`src/rtl/slice_reader_pkg.sv`:
```
// Shared constants for the three-slice activation-memory read initiator.
// Optional end-of-transfer flag is controlled by macro SLICE_READER_LAST_EN.
package slice_reader_pkg;
    localparam int SLICE_WORDS = 40;
    localparam int DW_DEFAULT  = 24;
    localparam int AW_DEFAULT  = 6;

    localparam logic [6:0] SLICE_BASE_0 = 7'd0;
    localparam logic [6:0] SLICE_BASE_1 = 7'd40;
    localparam logic [6:0] SLICE_BASE_2 = 7'd80;

    typedef logic [1:0] state_t;
    localparam state_t IDLE  = 2'd0;
    localparam state_t RUN   = 2'd1;
    localparam state_t DRAIN = 2'd2;

    function automatic logic [6:0] slice_base(input logic [1:0] s);
        case (s)
            2'd1:    return SLICE_BASE_1;
            2'd2:    return SLICE_BASE_2;
            default: return SLICE_BASE_0;
        endcase
    endfunction

    function automatic logic [5:0] clamp_len(input logic [5:0] l);
        return (l > 6'(SLICE_WORDS)) ? 6'(SLICE_WORDS) : l;
    endfunction
endpackage

```
`src/rtl/slice_reader_fifo.sv`:
```
// Small synchronous FIFO with occupancy count; any depth, not just powers of two.
module sync_fifo_small #(
    parameter  int W     = 24,
    parameter  int DEPTH = 3,
    localparam int CW    = $clog2(DEPTH + 1),
    localparam int PW    = (DEPTH > 1) ? $clog2(DEPTH) : 1
) (
    input  logic          clk,
    input  logic          rst_n,
    input  logic          push,
    input  logic [W-1:0]  wdata,
    input  logic          pop,
    output logic [W-1:0]  rdata,
    output logic [CW-1:0] count,
    output logic          empty
);
    logic [W-1:0]  mem [DEPTH];
    logic [PW-1:0] wr_ptr, rd_ptr;
    logic          pop_ok, push_ok;

    function automatic logic [PW-1:0] next_ptr(input logic [PW-1:0] p);
        return (p == PW'(DEPTH - 1)) ? '0 : p + 1'b1;
    endfunction

    assign pop_ok  = pop && (count != '0);
    assign push_ok = push && ((count != CW'(DEPTH)) || pop_ok);
    assign empty   = (count == '0);
    assign rdata   = empty ? '0 : mem[rd_ptr];

    always_ff @(posedge clk or negedge rst_n) begin
        if (!rst_n) begin
            wr_ptr <= '0;
            rd_ptr <= '0;
            count  <= '0;
        end else begin
            if (push_ok) wr_ptr <= next_ptr(wr_ptr);
            if (pop_ok)  rd_ptr <= next_ptr(rd_ptr);
            case ({push_ok, pop_ok})
                2'b10:   count <= count + 1'b1;
                2'b01:   count <= count - 1'b1;
                default: count <= count;
            endcase
        end
    end

    always_ff @(posedge clk) begin
        if (push_ok) mem[wr_ptr] <= wdata;
    end
endmodule

```
`src/rtl/slice_reader.sv`:
```
// Sequential slice reader: issues memory reads under credit control and streams words out.
// Define SLICE_READER_LAST_EN to add out_last marking the final word of a transfer.
module slice_reader
    import slice_reader_pkg::*;
#(
    parameter int DW     = DW_DEFAULT,
    parameter int AW     = AW_DEFAULT,
    parameter int RD_LAT = 1
) (
    input  logic          clk,
    input  logic          rst_n,
    input  logic          start,
    input  logic [1:0]    slice,
    input  logic [5:0]    len,
    output logic [AW-1:0] rdaddr,
    output logic [1:0]    rdslc,
    input  logic [DW-1:0] rdout,
    output logic [DW-1:0] out_data,
    output logic          out_valid,
    input  logic          out_ready,
`ifdef SLICE_READER_LAST_EN
    output logic          out_last,
`endif
    output logic          busy,
    output logic          done,
    output logic          err
);
    localparam int FD = RD_LAT + 2;
    localparam int CW = $clog2(FD + 1);
`ifdef SLICE_READER_LAST_EN
    localparam int FW = DW + 1;
`else
    localparam int FW = DW;
`endif

    state_t            state;
    logic [1:0]        slc_q;
    logic [5:0]        len_q, issued;
    logic              rd_vld_p0;
    logic [RD_LAT-1:0] tag_p;
    logic [CW-1:0]     fifo_cnt;
    logic [FW-1:0]     fifo_wdata, fifo_rdata;
    logic              fifo_empty, push, pop;
    logic              start_ok, issue, last_issue, final_hs;
    logic [3:0]        inflight, occ;
    logic [5:0]        len_c;

    assign len_c     = clamp_len(len);
    assign push      = tag_p[RD_LAT-1];
    assign out_valid = !fifo_empty;
    assign pop       = out_valid && out_ready;
    assign busy      = (state != IDLE);

    // Credit counts the word leaving this cycle as freed, otherwise a steady
    // stream would stall every other cycle.
    always_comb begin
        inflight = {3'b0, rd_vld_p0};
        for (int i = 0; i < RD_LAT; i++) inflight = inflight + {3'b0, tag_p[i]};
        occ        = 4'(fifo_cnt) + inflight - {3'b0, pop};
        start_ok   = (state == IDLE) && start && (slice != 2'd3) && (len != 6'd0);
        issue      = start_ok || ((state == RUN) && (issued < len_q) && (occ < 4'(FD)));
        last_issue = (state == IDLE) ? (len_c == 6'd1) : (issued + 6'd1 == len_q);
        final_hs   = (state == DRAIN) && (inflight == 4'd0) && (fifo_cnt == CW'(1)) && pop;
    end

    always_ff @(posedge clk) begin
        if (start_ok) begin
            slc_q <= slice;
            len_q <= len_c;
        end
    end

    always_ff @(posedge clk or negedge rst_n) begin
        if (!rst_n) begin
            state     <= IDLE;
            issued    <= '0;
            rdaddr    <= '0;
            rdslc     <= '0;
            rd_vld_p0 <= 1'b0;
            tag_p     <= '0;
            done      <= 1'b0;
            err       <= 1'b0;
        end else begin
            done      <= 1'b0;
            err       <= 1'b0;
            rd_vld_p0 <= issue;
            // ---- read-latency tag pipeline ----
            tag_p[0]  <= rd_vld_p0;
            for (int i = 1; i < RD_LAT; i++) tag_p[i] <= tag_p[i-1];
            if (issue) begin
                rdaddr <= (state == IDLE) ? '0 : AW'(issued);
                rdslc  <= (state == IDLE) ? slice : slc_q;
                issued <= (state == IDLE) ? 6'd1 : issued + 6'd1;
            end
            case (state)
                IDLE: begin
                    if (start) begin
                        if (slice == 2'd3)     err   <= 1'b1;
                        else if (len == 6'd0)  done  <= 1'b1;
                        else                   state <= last_issue ? DRAIN : RUN;
                    end
                end
                RUN: begin
                    if (issue && last_issue) state <= DRAIN;
                end
                DRAIN: begin
                    if (final_hs) begin
                        state <= IDLE;
                        done  <= 1'b1;
                    end
                end
                default: state <= IDLE;
            endcase
        end
    end

`ifdef SLICE_READER_LAST_EN
    logic              rd_last_p0;
    logic [RD_LAT-1:0] last_p;

    always_ff @(posedge clk or negedge rst_n) begin
        if (!rst_n) begin
            rd_last_p0 <= 1'b0;
            last_p     <= '0;
        end else begin
            rd_last_p0 <= issue && last_issue;
            last_p[0]  <= rd_last_p0;
            for (int i = 1; i < RD_LAT; i++) last_p[i] <= last_p[i-1];
        end
    end

    assign fifo_wdata = {last_p[RD_LAT-1], rdout};
    assign out_last   = fifo_rdata[DW];
    assign out_data   = fifo_rdata[DW-1:0];
`else
    assign fifo_wdata = rdout;
    assign out_data   = fifo_rdata;
`endif

    sync_fifo_small #(.W(FW), .DEPTH(FD)) u_fifo (
        .clk   (clk),
        .rst_n (rst_n),
        .push  (push),
        .wdata (fifo_wdata),
        .pop   (pop),
        .rdata (fifo_rdata),
        .count (fifo_cnt),
        .empty (fifo_empty)
    );
endmodule

```
`config.mk`:
```
export PLATFORM = asap7
export DESIGN_NAME = slice_reader
export DESIGN_NICKNAME = d
export VERILOG_FILES = /design/src/rtl/slice_reader_pkg.sv /design/src/rtl/slice_reader_fifo.sv /design/src/rtl/slice_reader.sv
export SDC_FILE = /design/constraint.sdc
export NUM_CORES = 1
export LEC_CHECK = 0
export BUFFER_PORTS_ARGS = -buffer_cell BUFx4_ASAP7_75t_R
export CAP_MARGIN = 20
export CORE_AREA = 3 3 15.4 15.6
export CORNER = BC
export DETAILED_ROUTE_END_ITERATION = 10
export DIE_AREA = 0 0 18.4 18.6
export PLACE_DENSITY = 0.71
export SYNTH_ARGS = -nofsm -noshare
export SYNTH_HDL_FRONTEND = slang
export SYNTH_SLANG_ARGS = --single-unit
```
`constraint.sdc`:
```
# times in ps, capacitances in fF
create_clock -name clk -period 590 [get_ports clk]
set_input_delay 118 -clock clk [delete_from_list [all_inputs] [get_ports clk]]
set_output_delay 118 -clock clk [all_outputs]
set_load 1 [all_outputs]
```
**Yosys cells after proc, flatten, opt, wreduce, memory -nomap -nowiden**

Memory sizes are Yosys's and may differ from the RTL's.
Index checks and enable logic that the tools add are counted.

- Register bits: 34
- Bits in writable memories: 72
- Input port bits: 36
- Memories: 1

Memory list:

| memory | depth | bits a word | rd ports | clocked after Yosys merged registers in | write ports | RTL line | source |
|---|---|---|---|---|---|---|---|
| u_fifo.mem | 3 | 24 | 1 | 0 | 1 | slice_reader_fifo.sv:17 | `logic [W-1:0] mem [DEPTH];` |

- $add $sub $neg: 8
- Magnitude comparators: 3
- Equal/unequal tests: 17
- Muxes and demuxes: 26
- Reduce and logical (&&, ||, !) cells: 24

Operator list:

| kind | number |
|---|---|
| $mux 24 | 1 |
| $mux 2 | 9 |
| $mux 6 | 3 |
| $logic_and 1x1->1 | 12 |
| $ne 2x2->1 const B | 6 |
| $eq 2x2->1 const B | 5 |
| $mux 1 | 10 |
| $add 2x1->2 const B | 3 |
| $add 6x1->6 const B | 1 |
| $eq 2x1->1 const B | 3 |
| $eq 6x1->1 const B | 1 |
| $eq 6x6->1 | 1 |
| $gt 6x6->1 const B | 1 |
| $logic_not 6->1 | 1 |
| $lt 6x6->1 | 1 |
| $pmux 2 s3 | 1 |
| $reduce_bool 2->1 | 3 |
| $reduce_bool 6->1 | 1 |
| $reduce_and 5->1 | 1 |
| $logic_not 2->1 | 2 |
| $logic_not 4->1 | 1 |
| $lt 4x2->1 const B | 1 |
| $pmux 2 s2 | 1 |
| $sub 3x1->4 | 1 |
| other kinds (7) | 8 |

**Longest topological paths before layout**

Gate-level depths: netlist of run 1.

- Word-level depth: 10
- Gate-level depth with buffers: 8
- Depth with buffers taken out: 6

**Modules after synthesis**

Synthesis of run 1 repeated with hierarchy kept, for this count alone.

- Cells, all modules: 535
- Area, all modules: 76.006 um^2

By module, submodules not included:

| module | times used | cells each | area each (um^2) |
|---|---|---|---|
| sync_fifo_small | 1 | 354 | 51.963 |
| slice_reader | 1 | 181 | 24.042 |

**Least setup slack after synthesis of run 1**

Ideal clock, no wire load.

- Kind: in2reg
- Start point: input port out_ready
- End point: register issued[3]
- Setup time: 14.7 ps
- Data arrival time: 263.5 ps
- Data required time: 575.3 ps
- Path slack: 311.8 ps
- Cell stages on the path: 8
- Path through: BUFx6f AOI211x1 OR4x1 AO221x2 OR3x1 BUFx6f OAI21x1 OA21x2

- Cells in the longest elaborated chain, start to end: 5

Ends and longest elaborated chain:

| item | RTL line | source |
|---|---|---|
| from (decl) | slice_reader.sv:20 | `input logic out_ready,` |
| $logic_and 1x1->1 | slice_reader.sv:51 | `assign pop = out_valid && out_ready;` |
| $sub 3x1->4 | slice_reader.sv:59 | `occ = 4'(fifo_cnt) + inflight - {3'b0, pop};` |
| $lt 4x2->1 | slice_reader.sv:61 | `issue = start_ok \|\| ((state == RUN) && (issued < len_q) && (occ < 4'(FD)));` |
| $logic_and 1x1->1 | slice_reader.sv:61 |  |
| $logic_or 1x1->1 | slice_reader.sv:61 |  |
| to (signal assigned) | slice_reader.sv:93 | `issued <= (state == IDLE) ? 6'd1 : issued + 6'd1;` |
| to (decl) | slice_reader.sv:38 | `logic [5:0] len_q, issued;` |

Every way passes these cells.
A chain may end at the register's enable or synchronous reset.

**Worst setup path after layout of run 1**

- Start point: register u_fifo.rd_ptr[0]
- End point: output port out_data[11]

- Cells in the longest elaborated chain, start to end: 2

Ends and longest elaborated chain:

| item | RTL line | source |
|---|---|---|
| from (decl) | slice_reader_fifo.sv:18 | `logic [PW-1:0] wr_ptr, rd_ptr;` |
| from (signal assigned) | slice_reader_fifo.sv:37 | `if (pop_ok) rd_ptr <= next_ptr(rd_ptr);` |
| $mem_v2 3x24 | -- |  |
| $mux 24 | slice_reader_fifo.sv:28 | `assign rdata = empty ? '0 : mem[rd_ptr];` |
| to (decl) | slice_reader.sv:18 | `output logic [DW-1:0] out_data,` |

Every way passes these cells.

==> impl_metrics.ini, run 1 <==
[timing]
post-route-period-util = 0.773
finalCriticalPeriod_ps = 456
report.final.hold_viol_count = 0
setup_viol = 0
max_slew_margin = 0.404
setup_repair_after_global_routing_missed_its_margin = no
finalMaxSlewViolations = 0
fin_ws_ps = 134
holdWs_ps = 40.2
worstMarginPinSlew_ps = 191
setup_tns_ps = 0
fin_worst_skew_ps = 3.91
max_freq_mhz = 2190

[power]
internal_power_mw = 1.04
powerDensity_nw_per_um2 = 18800
static-leakage-power_nw = 46.0
switching_power_mw = 0.577
pwr-share-comb = 0.474
clock_power_share = 0.133
vdd.ir_drop.worst_mv = 3.38
sw_frac_of_total = 0.357
finalPower_mw = 1.62
pwr-share-seq = 0.394

[detailed_routing]
antenna_violating_nets_post_route = 0
wire_per_inst_um = 2.17
vias_per_cell = 7.15
final_routed_wirelength_um = 1520
num_vias = 5010
drcViolationCount = 0
first_iter_violations = 104
firstDrtPassIters = 2

[grt]
first_pass_grt_wire_length_um = 2390
grt_overflow_total = 0
grt_max_degree = 33
grt_use_total = 0.0535
number_of_global_route_vias_before_repair = 4587

[worst_setup_path]
timing.critical_path.to_type = output port
worst_ep_arrival_time_ps = 338
critPathLaunchType = flip-flop
worst-endpoint-required_ps = 472
crit_path_max_fanout = 27
path_class = flip-flop to output port

[cts]
cts.reportedPaths.clkPinSlew_ps = 24
clockRootBuffer = BUFx4
number_of_gates_given_a_new_drive_strength_after_cts = 0
count_of_hold_buffers_inserted_by_post_cts_repair = 0
cts_tree = built
cts_max_level = 3
clock_latency_ps = 51
numCtsBuffers = 9
clock_sinks = 106
post_cts.repair.setup_buffers = 0
clk_path_buf_depth = 2

[synth]
postSynth.asyncResetShare = 0.245
synth_seq_area_share = 0.443
yosysMostFrequentCell = AO21x1
synth.distinct_cells = 37
synth_common_cells = 91 x AO21x1, 80 x DFFHQNx1, 79 x NOR2x1, 39 x INVx1, 27 x OA211x2
netlist_instances = 531
synth.top_cell.area_share = 0.312
ys_seq_elements = 106
syn_area_per_cell_sq_um = 0.141
synthesis.area_sq_um = 74.8
ys.warnings.count = 1
ys.flop_type = DFFHQNx1
netlist.top_cell.by_area = DFFHQNx1
post_synth_main_area_contributors = DFFHQNx1 31%, DFFASRHQNx1 13%, AO21x1 11%

[placed_design]
gp_routability_congestion = 0.539
place_ws_ps = 198
i_o_buffers = 71
dp.final_hpwl_um = 1110
placed_cell_area_sq_um = 83.0
post-place-cells = 685

[finish]
final_net_count = 642
final_design_area_no_fill_sq_um = 86.1
drive_gt1_frac = 0.296
stdcell_count = 701
areaGrowthSynthToFinish_pct = 15.0
final_standard_cell_utilization_of_the_core = 0.573
antenna_cells_inserted = 0

[die]
core_sq_um = 150
io_pins = 72
floorplan.die.height_um = 18.6
die_x_um = 18.4
die_ar_sq_um = 342
effective_utilization_at_floorplan = 0.498
rows = 45

[status]
run_status = completed

[run]
count_of_max_cap_constraint_violations = 0

[worst_hold_path]
timing.hold.worst.class = flip-flop to flip-flop
==> final timing paths <==
check	cells past startpoint	slack (ps)	endpoint	startpoint
min in group asynchronous	1	68	done	rst_n
worst max-delay path	4	134	out_data[11]	u_fifo.rd_ptr[0]
worst max register to register	7	273	u_fifo.mem[0][7]	u_fifo.count[0]
worst min-delay path	1	40	rdaddr[0]	rdaddr[0]
worst min register to register	1	40	rdaddr[0]	rdaddr[0]
max in group asynchronous	1	500	rdaddr[2]	rst_n
==> worst max-delay path, stage by stage (launching register included) <==
cell	delay (ps)
DFFASRHQNx1	98
INVx1	87
OA211x2	49
AOI221x1	12
BUFx4	25
==> power by group through the flow <==
stage / registers [mW] / logic [mW] / clock network (mW)
final: 0.637 / 0.766 / 0.214
after global routing: 0.646 / 0.806 / 0.224
after CTS: 0.636 / 0.772 / 0.217
after detailed placement: 0.647 / 0.769 / 0
after global placement: 0.646 / 0.761 / 0
after floorplan: 0.610 / 0.662 / 0
==> cell usage in the layout, fill, tap and decap left out, drive strengths merged, types with 2 or more instances in the layout <==
| cell type | n |
|---|---|
| XOR2 | 2 |
| XNOR2 | 5 |
| AOI221 | 23 |
| OA211 | 27 |
| AO221 | 2 |
| CKINVDC | 2 |
| AOI22 | 2 |
| NOR3 | 2 |
| AND2 | 5 |
| AO22 | 4 |
| AOI21 | 7 |
| DFFASRHQN | 26 |
| BUF | 88 |
| OR5 | 2 |
| TIEHI | 26 |
| NOR2 | 79 |
| AND4 | 5 |
| OR3 | 7 |
| OR2 | 25 |
| OA31 | 3 |
| DFFHQN | 80 |
| OAI21 | 8 |
| OA21 | 13 |
| INV | 42 |
| AOI211 | 2 |
| NAND2 | 11 |
| OR4 | 2 |
| AO21 | 96 |
| AND3 | 12 |
==> routing by layer <==
layer / GRT usage / wire [um] / share of wire
M6: 0 / 0 / 0
M4: 0.0168 / 117 / 0.077
M2: 0.121 / 616 / 0.40
M5: 0.0233 / 93 / 0.061
M7: 0 / 0 / 0
M3: 0.100 / 694 / 0.46
==> area by class of cell <==
cell class | instances | area, sq um
fillers | 776 | 64.2
multi-input cells | 347 | 36.6
flip-flops and latches | 106 | 33.2
repair buffers | 76 | 7.68
well taps | 90 | 2.62
clock buffers | 12 | 2.23
inverters | 40 | 1.76
tie cells | 26 | 1.14
clock inverters | 4 | 0.860
==> state kept, by name (all words and copies together) (netlist names) <==
register and cells:
u_fifo.mem 72, issued 6, len_q 6, rdaddr 6, rdslc 2, slc_q 2
state 2, u_fifo.count 2, u_fifo.rd_ptr 2, u_fifo.wr_ptr 2, done 1, err 1
push 1, rd_vld_p0 1
==> cell families after synthesis <==
family / Yosys count / synth area share
other: 1 / 0.000584
buffers and inverters: 77 / 0.0668
AO/OA/AOI/OAI: 189 / 0.293
XOR/XNOR: 7 / 0.0150
flip-flops: 106 / 0.443
AND/OR/NAND/NOR: 151 / 0.182
(Power assumes the default switching activity.)
==> run 2: changes to the inputs <==
- clock period: 590 -> 440 ps (I/O delays scaled with it)
==> run 2 against run 1 <==
Effect of this change: critical endpoint is now out_data[21]; worst setup slack got worse by 28 ps; final cell count up 0.43%; critical path depth unchanged; critical path type unchanged; flip-flop and latch count is the same; sequential share of layout area up 0.53 points; sequential power rose by 31%.
==> impl_metrics.ini, run 2 (synthesized netlist as in run 1, its figures left out) <==
[status]
run_status = completed

[finish]
most_common_cell_after_layout_fill_and_taps_aside = AO21x1
final_net_count = 646
largest-register = u_fifo.mem
nFillCells = 773
drive_gt1_frac = 0.300
stdcell_count = 704
areaGrowthSynthToFinish_pct = 13.5
final_cell_mix = 91 x AO21x1, 80 x BUFx4, 80 x DFFHQNx1
antenna_cells_inserted = 0
final_design_area_no_fill_sq_um = 84.9
number_of_flip_flops_under_the_largest_register_name = 72
final_standard_cell_utilization_of_the_core = 0.565

[detailed_routing]
vias_per_cell = 7.18
firstDrtPassIters = 4
antenna_violating_nets_post_route = 0
drcViolationCount = 0
final_routed_wirelength_um = 1570
num_vias = 5055
wire_per_inst_um = 2.23
first_iter_violations = 134

[timing]
finalMaxSlewViolations = 0
max_slew_margin = 0.543
worstMarginPinSlew_ps = 146
fin_worst_skew_ps = 4.11
finalCriticalPeriod_ps = 334
post-route-period-util = 0.759
setup_repair_after_global_routing_missed_its_margin = no
max_freq_mhz = 2990
setup_tns_ps = 0
setup_viol = 0
report.final.hold_viol_count = 0

[placed_design]
gp_routability_congestion = 0.552
placed_cell_area_sq_um = 83.4
post-place-cells = 689
dp.final_hpwl_um = 1100
i_o_buffers = 71

[worst_setup_path]
worst_ep_arrival_time_ps = 246
critPathLaunchType = flip-flop
timing.critical_path.to_type = output port
crit_path_max_fanout = 25
worst-endpoint-required_ps = 352
path_class = flip-flop to output port

[power]
clock_power_share = 0.092
static-leakage-power_nw = 45.1
powerDensity_nw_per_um2 = 24400
pwr-share-comb = 0.506
internal_power_mw = 1.31
pwr-share-seq = 0.402
switching_power_mw = 0.769
sw_frac_of_total = 0.370
vdd.ir_drop.worst_mv = 4.40

[cts]
numCtsBuffers = 9
clockRootBuffer = BUFx4
clock_latency_ps = 51
number_of_gates_given_a_new_drive_strength_after_cts = 0
cts_tree = built
clock_sinks = 106
post_cts.repair.setup_buffers = 0
count_of_hold_buffers_inserted_by_post_cts_repair = 0
clk_path_buf_depth = 2
cts_max_level = 3
cts.reportedPaths.clkPinSlew_ps = 24

[die]
die_ar_sq_um = 342
floorplan.die.height_um = 18.6
effective_utilization_at_floorplan = 0.498
io_pins = 72
rows = 45
die_x_um = 18.4
core_sq_um = 150

[run]
count_of_max_cap_constraint_violations = 0

[worst_hold_path]
timing.hold.worst.class = input port to async pin

[grt]
gr-max-usage-layer = M2
grt_max_degree = 50
grt_overflow_total = 0
first_pass_grt_wire_length_um = 2450
grt_use_total = 0.0553
m4_usage_in_global_routing = 0.0193
number_of_global_route_vias_before_repair = 4628
grt.m3_usage = 0.102
groute.layer.m2.usage = 0.127
[run 2: cell count changes in the layout (fill, tap and decap cells not counted)]
cell          delta
BUFx6f           +1
BUFx4f           +1
CKINVDCx8        -1
BUFx24           -3
BUFx3            +3
INVx6            +1
CKINVDCx6p67     -1
INVx5            +1
INVx3            +1
[run 2: cell type report]
| type | instances | area [sq um] | share of cell area |
|---|---|---|---|
| multi-input combinational | 347 | 36.6 | 0.431 |
| sequential | 106 | 33.2 | 0.391 |
| timing repair buffer | 80 | 8.09 | 0.0953 |
| tap | 90 | 2.62 | 0.0309 |
| inverter | 40 | 1.76 | 0.0208 |
| tie | 26 | 1.14 | 0.0134 |
| clock buffer | 10 | 1.04 | 0.0122 |
| clock inverter | 5 | 0.481 | 0.00567 |
[run 2: power by group through the flow]
stage / clock network [mW] / logic [mW] / registers [mW]
CTS: 0.193 / 1.06 / 0.834
floorplan: 0 / 0.887 / 0.818
global route: 0.202 / 1.11 / 0.846
finish: 0.191 / 1.05 / 0.835
global placement: 0 / 1.04 / 0.846
detailed placement: 0 / 1.05 / 0.849
[run 2: worst paths after layout]
path,end,cells past startpoint,slack (ps),startpoint
worst min-delay path,err,1,41,rst_n
max in group asynchronous,rdaddr[2],1,380,rst_n
worst min register to register,rdaddr[0],1,41,rdaddr[0]
worst max register to register,issued[3],7,190,u_fifo.count[0]
min in group clk,rdaddr[0],1,41,rdaddr[0]
worst max-delay path,out_data[21],4,106,u_fifo.rd_ptr[0]
[run 2: per-stage QoR]
step	power, mW	setup WS (ps)	hold slack, ps
2_1_floorplan	1.71	192	37.1
3_3_place_gp	1.89	149	40.8
3_5_place_dp	1.90	144	41.0
4_1_cts	2.09	114	41.0
5_1_grt	2.16	99.6	37.8
6_report	2.08	106	40.6
[run 2: metal layers]
layer,routed length (um),vias to the layer above
M4,146,63
M1,-,1970
M3,717,292
M7,0,-
M2,619,2730
M5,84,0
M6,0,0
[run 2: worst max-delay path: stages, from the launching register on]
cell and delay (ps):
DFFASRHQNx1 46, INVx1 60, OA211x2 37, AOI221x1 12, BUFx4 26
==> run 3: changes to the inputs <==
- clock period: 440 -> 350 ps (I/O delays scaled with it)
==> run 3 against run 2 <==
Effect of this change: worst hold slack worse by 18 ps; final area increased by 1.0%; global-route usage decreased by 0.058 points; die area did not move; clock power grew 30%; clock-buffer cell count up 2; non-clock buffer count up 3; largest power group unchanged; largest cell class unchanged.
==> impl_metrics.ini, run 3 (synthesized netlist as in run 1, its figures left out) <==
[run]
count_of_max_cap_constraint_violations = 0

[timing]
fin_worst_skew_ps = 3.94
holdWs_ps = 22.6
finalCriticalPeriod_ps = 303
max_freq_mhz = 3300
setup_viol = 0
finalMaxSlewViolations = 0
max_slew_margin = 0.589
post-route-period-util = 0.866
setup_repair_after_global_routing_missed_its_margin = no
worstMarginPinSlew_ps = 131
report.final.hold_viol_count = 0
setup_tns_ps = 0

[cts]
cts_max_level = 3
clockRootBuffer = BUFx4
cts.reportedPaths.clkPinSlew_ps = 23
clk_path_buf_depth = 2
cts_tree = built
clock_latency_ps = 50
numCtsBuffers = 9
number_of_gates_given_a_new_drive_strength_after_cts = 0
clock_sinks = 106
post_cts.repair.setup_buffers = 0
count_of_hold_buffers_inserted_by_post_cts_repair = 0

[detailed_routing]
vias_per_cell = 7.11
first_iter_violations = 165
wire_per_inst_um = 2.18
num_vias = 5035
antenna_violating_nets_post_route = 0
drcViolationCount = 0
firstDrtPassIters = 4
final_routed_wirelength_um = 1540

[power]
vdd.ir_drop.worst_mv = 5.80
static-leakage-power_nw = 45.9
powerDensity_nw_per_um2 = 30600

[grt]
grt_max_degree = 49
grt_overflow_total = 0
number_of_global_route_vias_before_repair = 4670
grt_use_total = 0.0548
first_pass_grt_wire_length_um = 2430

[worst_setup_path]
timing.critical_path.to_type = output port
critPathLaunchType = flip-flop
worst_ep_arrival_time_ps = 233
path_class = flip-flop to output port
timing.critical_path.cells = INVx1 -> OA211x2 -> AOI221x1 -> BUFx4
crit_path_max_fanout = 25
worst_path_largest_cell_delay_ps = 60
worst-path-buf-inv = 2
worst-endpoint-required_ps = 280
critical-path-slowest-cell = INVx1
cp_top_family = buffers and inverters

[die]
effective_utilization_at_floorplan = 0.498
core_sq_um = 150
rows = 45
io_pins = 72
floorplan.die.height_um = 18.6
die_x_um = 18.4
die_ar_sq_um = 342

[finish]
areaGrowthSynthToFinish_pct = 14.7
most_common_cell_after_layout_fill_and_taps_aside = AO21x1
number_of_flip_flops_under_the_largest_register_name = 72
final_net_count = 649
final_cell_mix = 91 x AO21x1, 80 x BUFx4, 80 x DFFHQNx1
nFillCells = 752
stdcell_count = 708
antenna_cells_inserted = 0
drive_gt1_frac = 0.304
largest-register = u_fifo.mem

[status]
run_status = completed

[placed_design]
i_o_buffers = 71
dp.final_hpwl_um = 1150
gp_routability_congestion = 0.528
post-place-cells = 692

[worst_hold_path]
timing.hold.worst.class = input port to async pin
-- run 3: changes by cell type in the layout (fill, tap and decap cells not counted) --
cell          delta
BUFx6f           +5
BUFx3            -2
BUFx2            +1
BUFx4f           +1
CKINVDCx5p33     +1
INVx3            -1
INVx6            -1
-- run 3: path summary, 6_finish.rpt --
| kind | start | end | slack, ps | cells past startpoint |
|---|---|---|---|---|
| worst max-delay path | u_fifo.rd_ptr[0] | out_data[21] | 47 | 4 |
| worst min-delay path | rst_n | done | 23 | 1 |
| worst max register to register | u_fifo.count[0] | u_fifo.wr_ptr[0] | 95 | 6 |
| worst min register to register | rdaddr[0] | rdaddr[0] | 40 | 1 |
| max in group asynchronous | rst_n | rdaddr[5] | 305 | 1 |
| min in group clk | slice[0] | err | 35 | 2 |
-- run 3: metrics by stage --
step / util / worst slack [ps] / power, mW / cell area, sq um
4_1_cts: 0.571 / 45.4 / 2.64 / 85.8
5_1_grt: 0.571 / 36.1 / 2.73 / 85.8
3_5_place_dp: 0.559 / 87.9 / 2.40 / 84.0
6_report: 0.571 / 46.8 / 2.63 / 85.8
3_3_place_gp: 0.559 / 93.0 / 2.39 / 84.0
2_1_floorplan: - / 120 / 2.14 / 75.9
-- run 3: where the power goes --
group | leakage (nW) | total (mW) | switching [mW] | internal [mW]
logic | 29.4 | 1.32 | 0.596 | 0.724
clock network | 1.22 | 0.249 | 0.160 | 0.0888
registers | 15.3 | 1.06 | 0.209 | 0.848
-- run 3: final cells by class --
class,count,area [sq um],share of cell area
repair buffers,83,8.65,0.101
multi-input cells,347,36.6,0.427
well taps,90,2.62,0.0306
clock buffers,12,1.22,0.0143
flip-flops and latches,106,33.2,0.387
tie cells,26,1.14,0.0133
clock inverters,4,0.612,0.00714
inverters,40,1.76,0.0206
-- run 3: per-layer routing --
layer	part of all wire	wire length, um	track usage
M2	0.39	607	0.124
M3	0.45	693	0.101
M4	0.091	141	0.0179
M5	0.065	100	0.0256
M6	0	0	0
M7	0	0	0
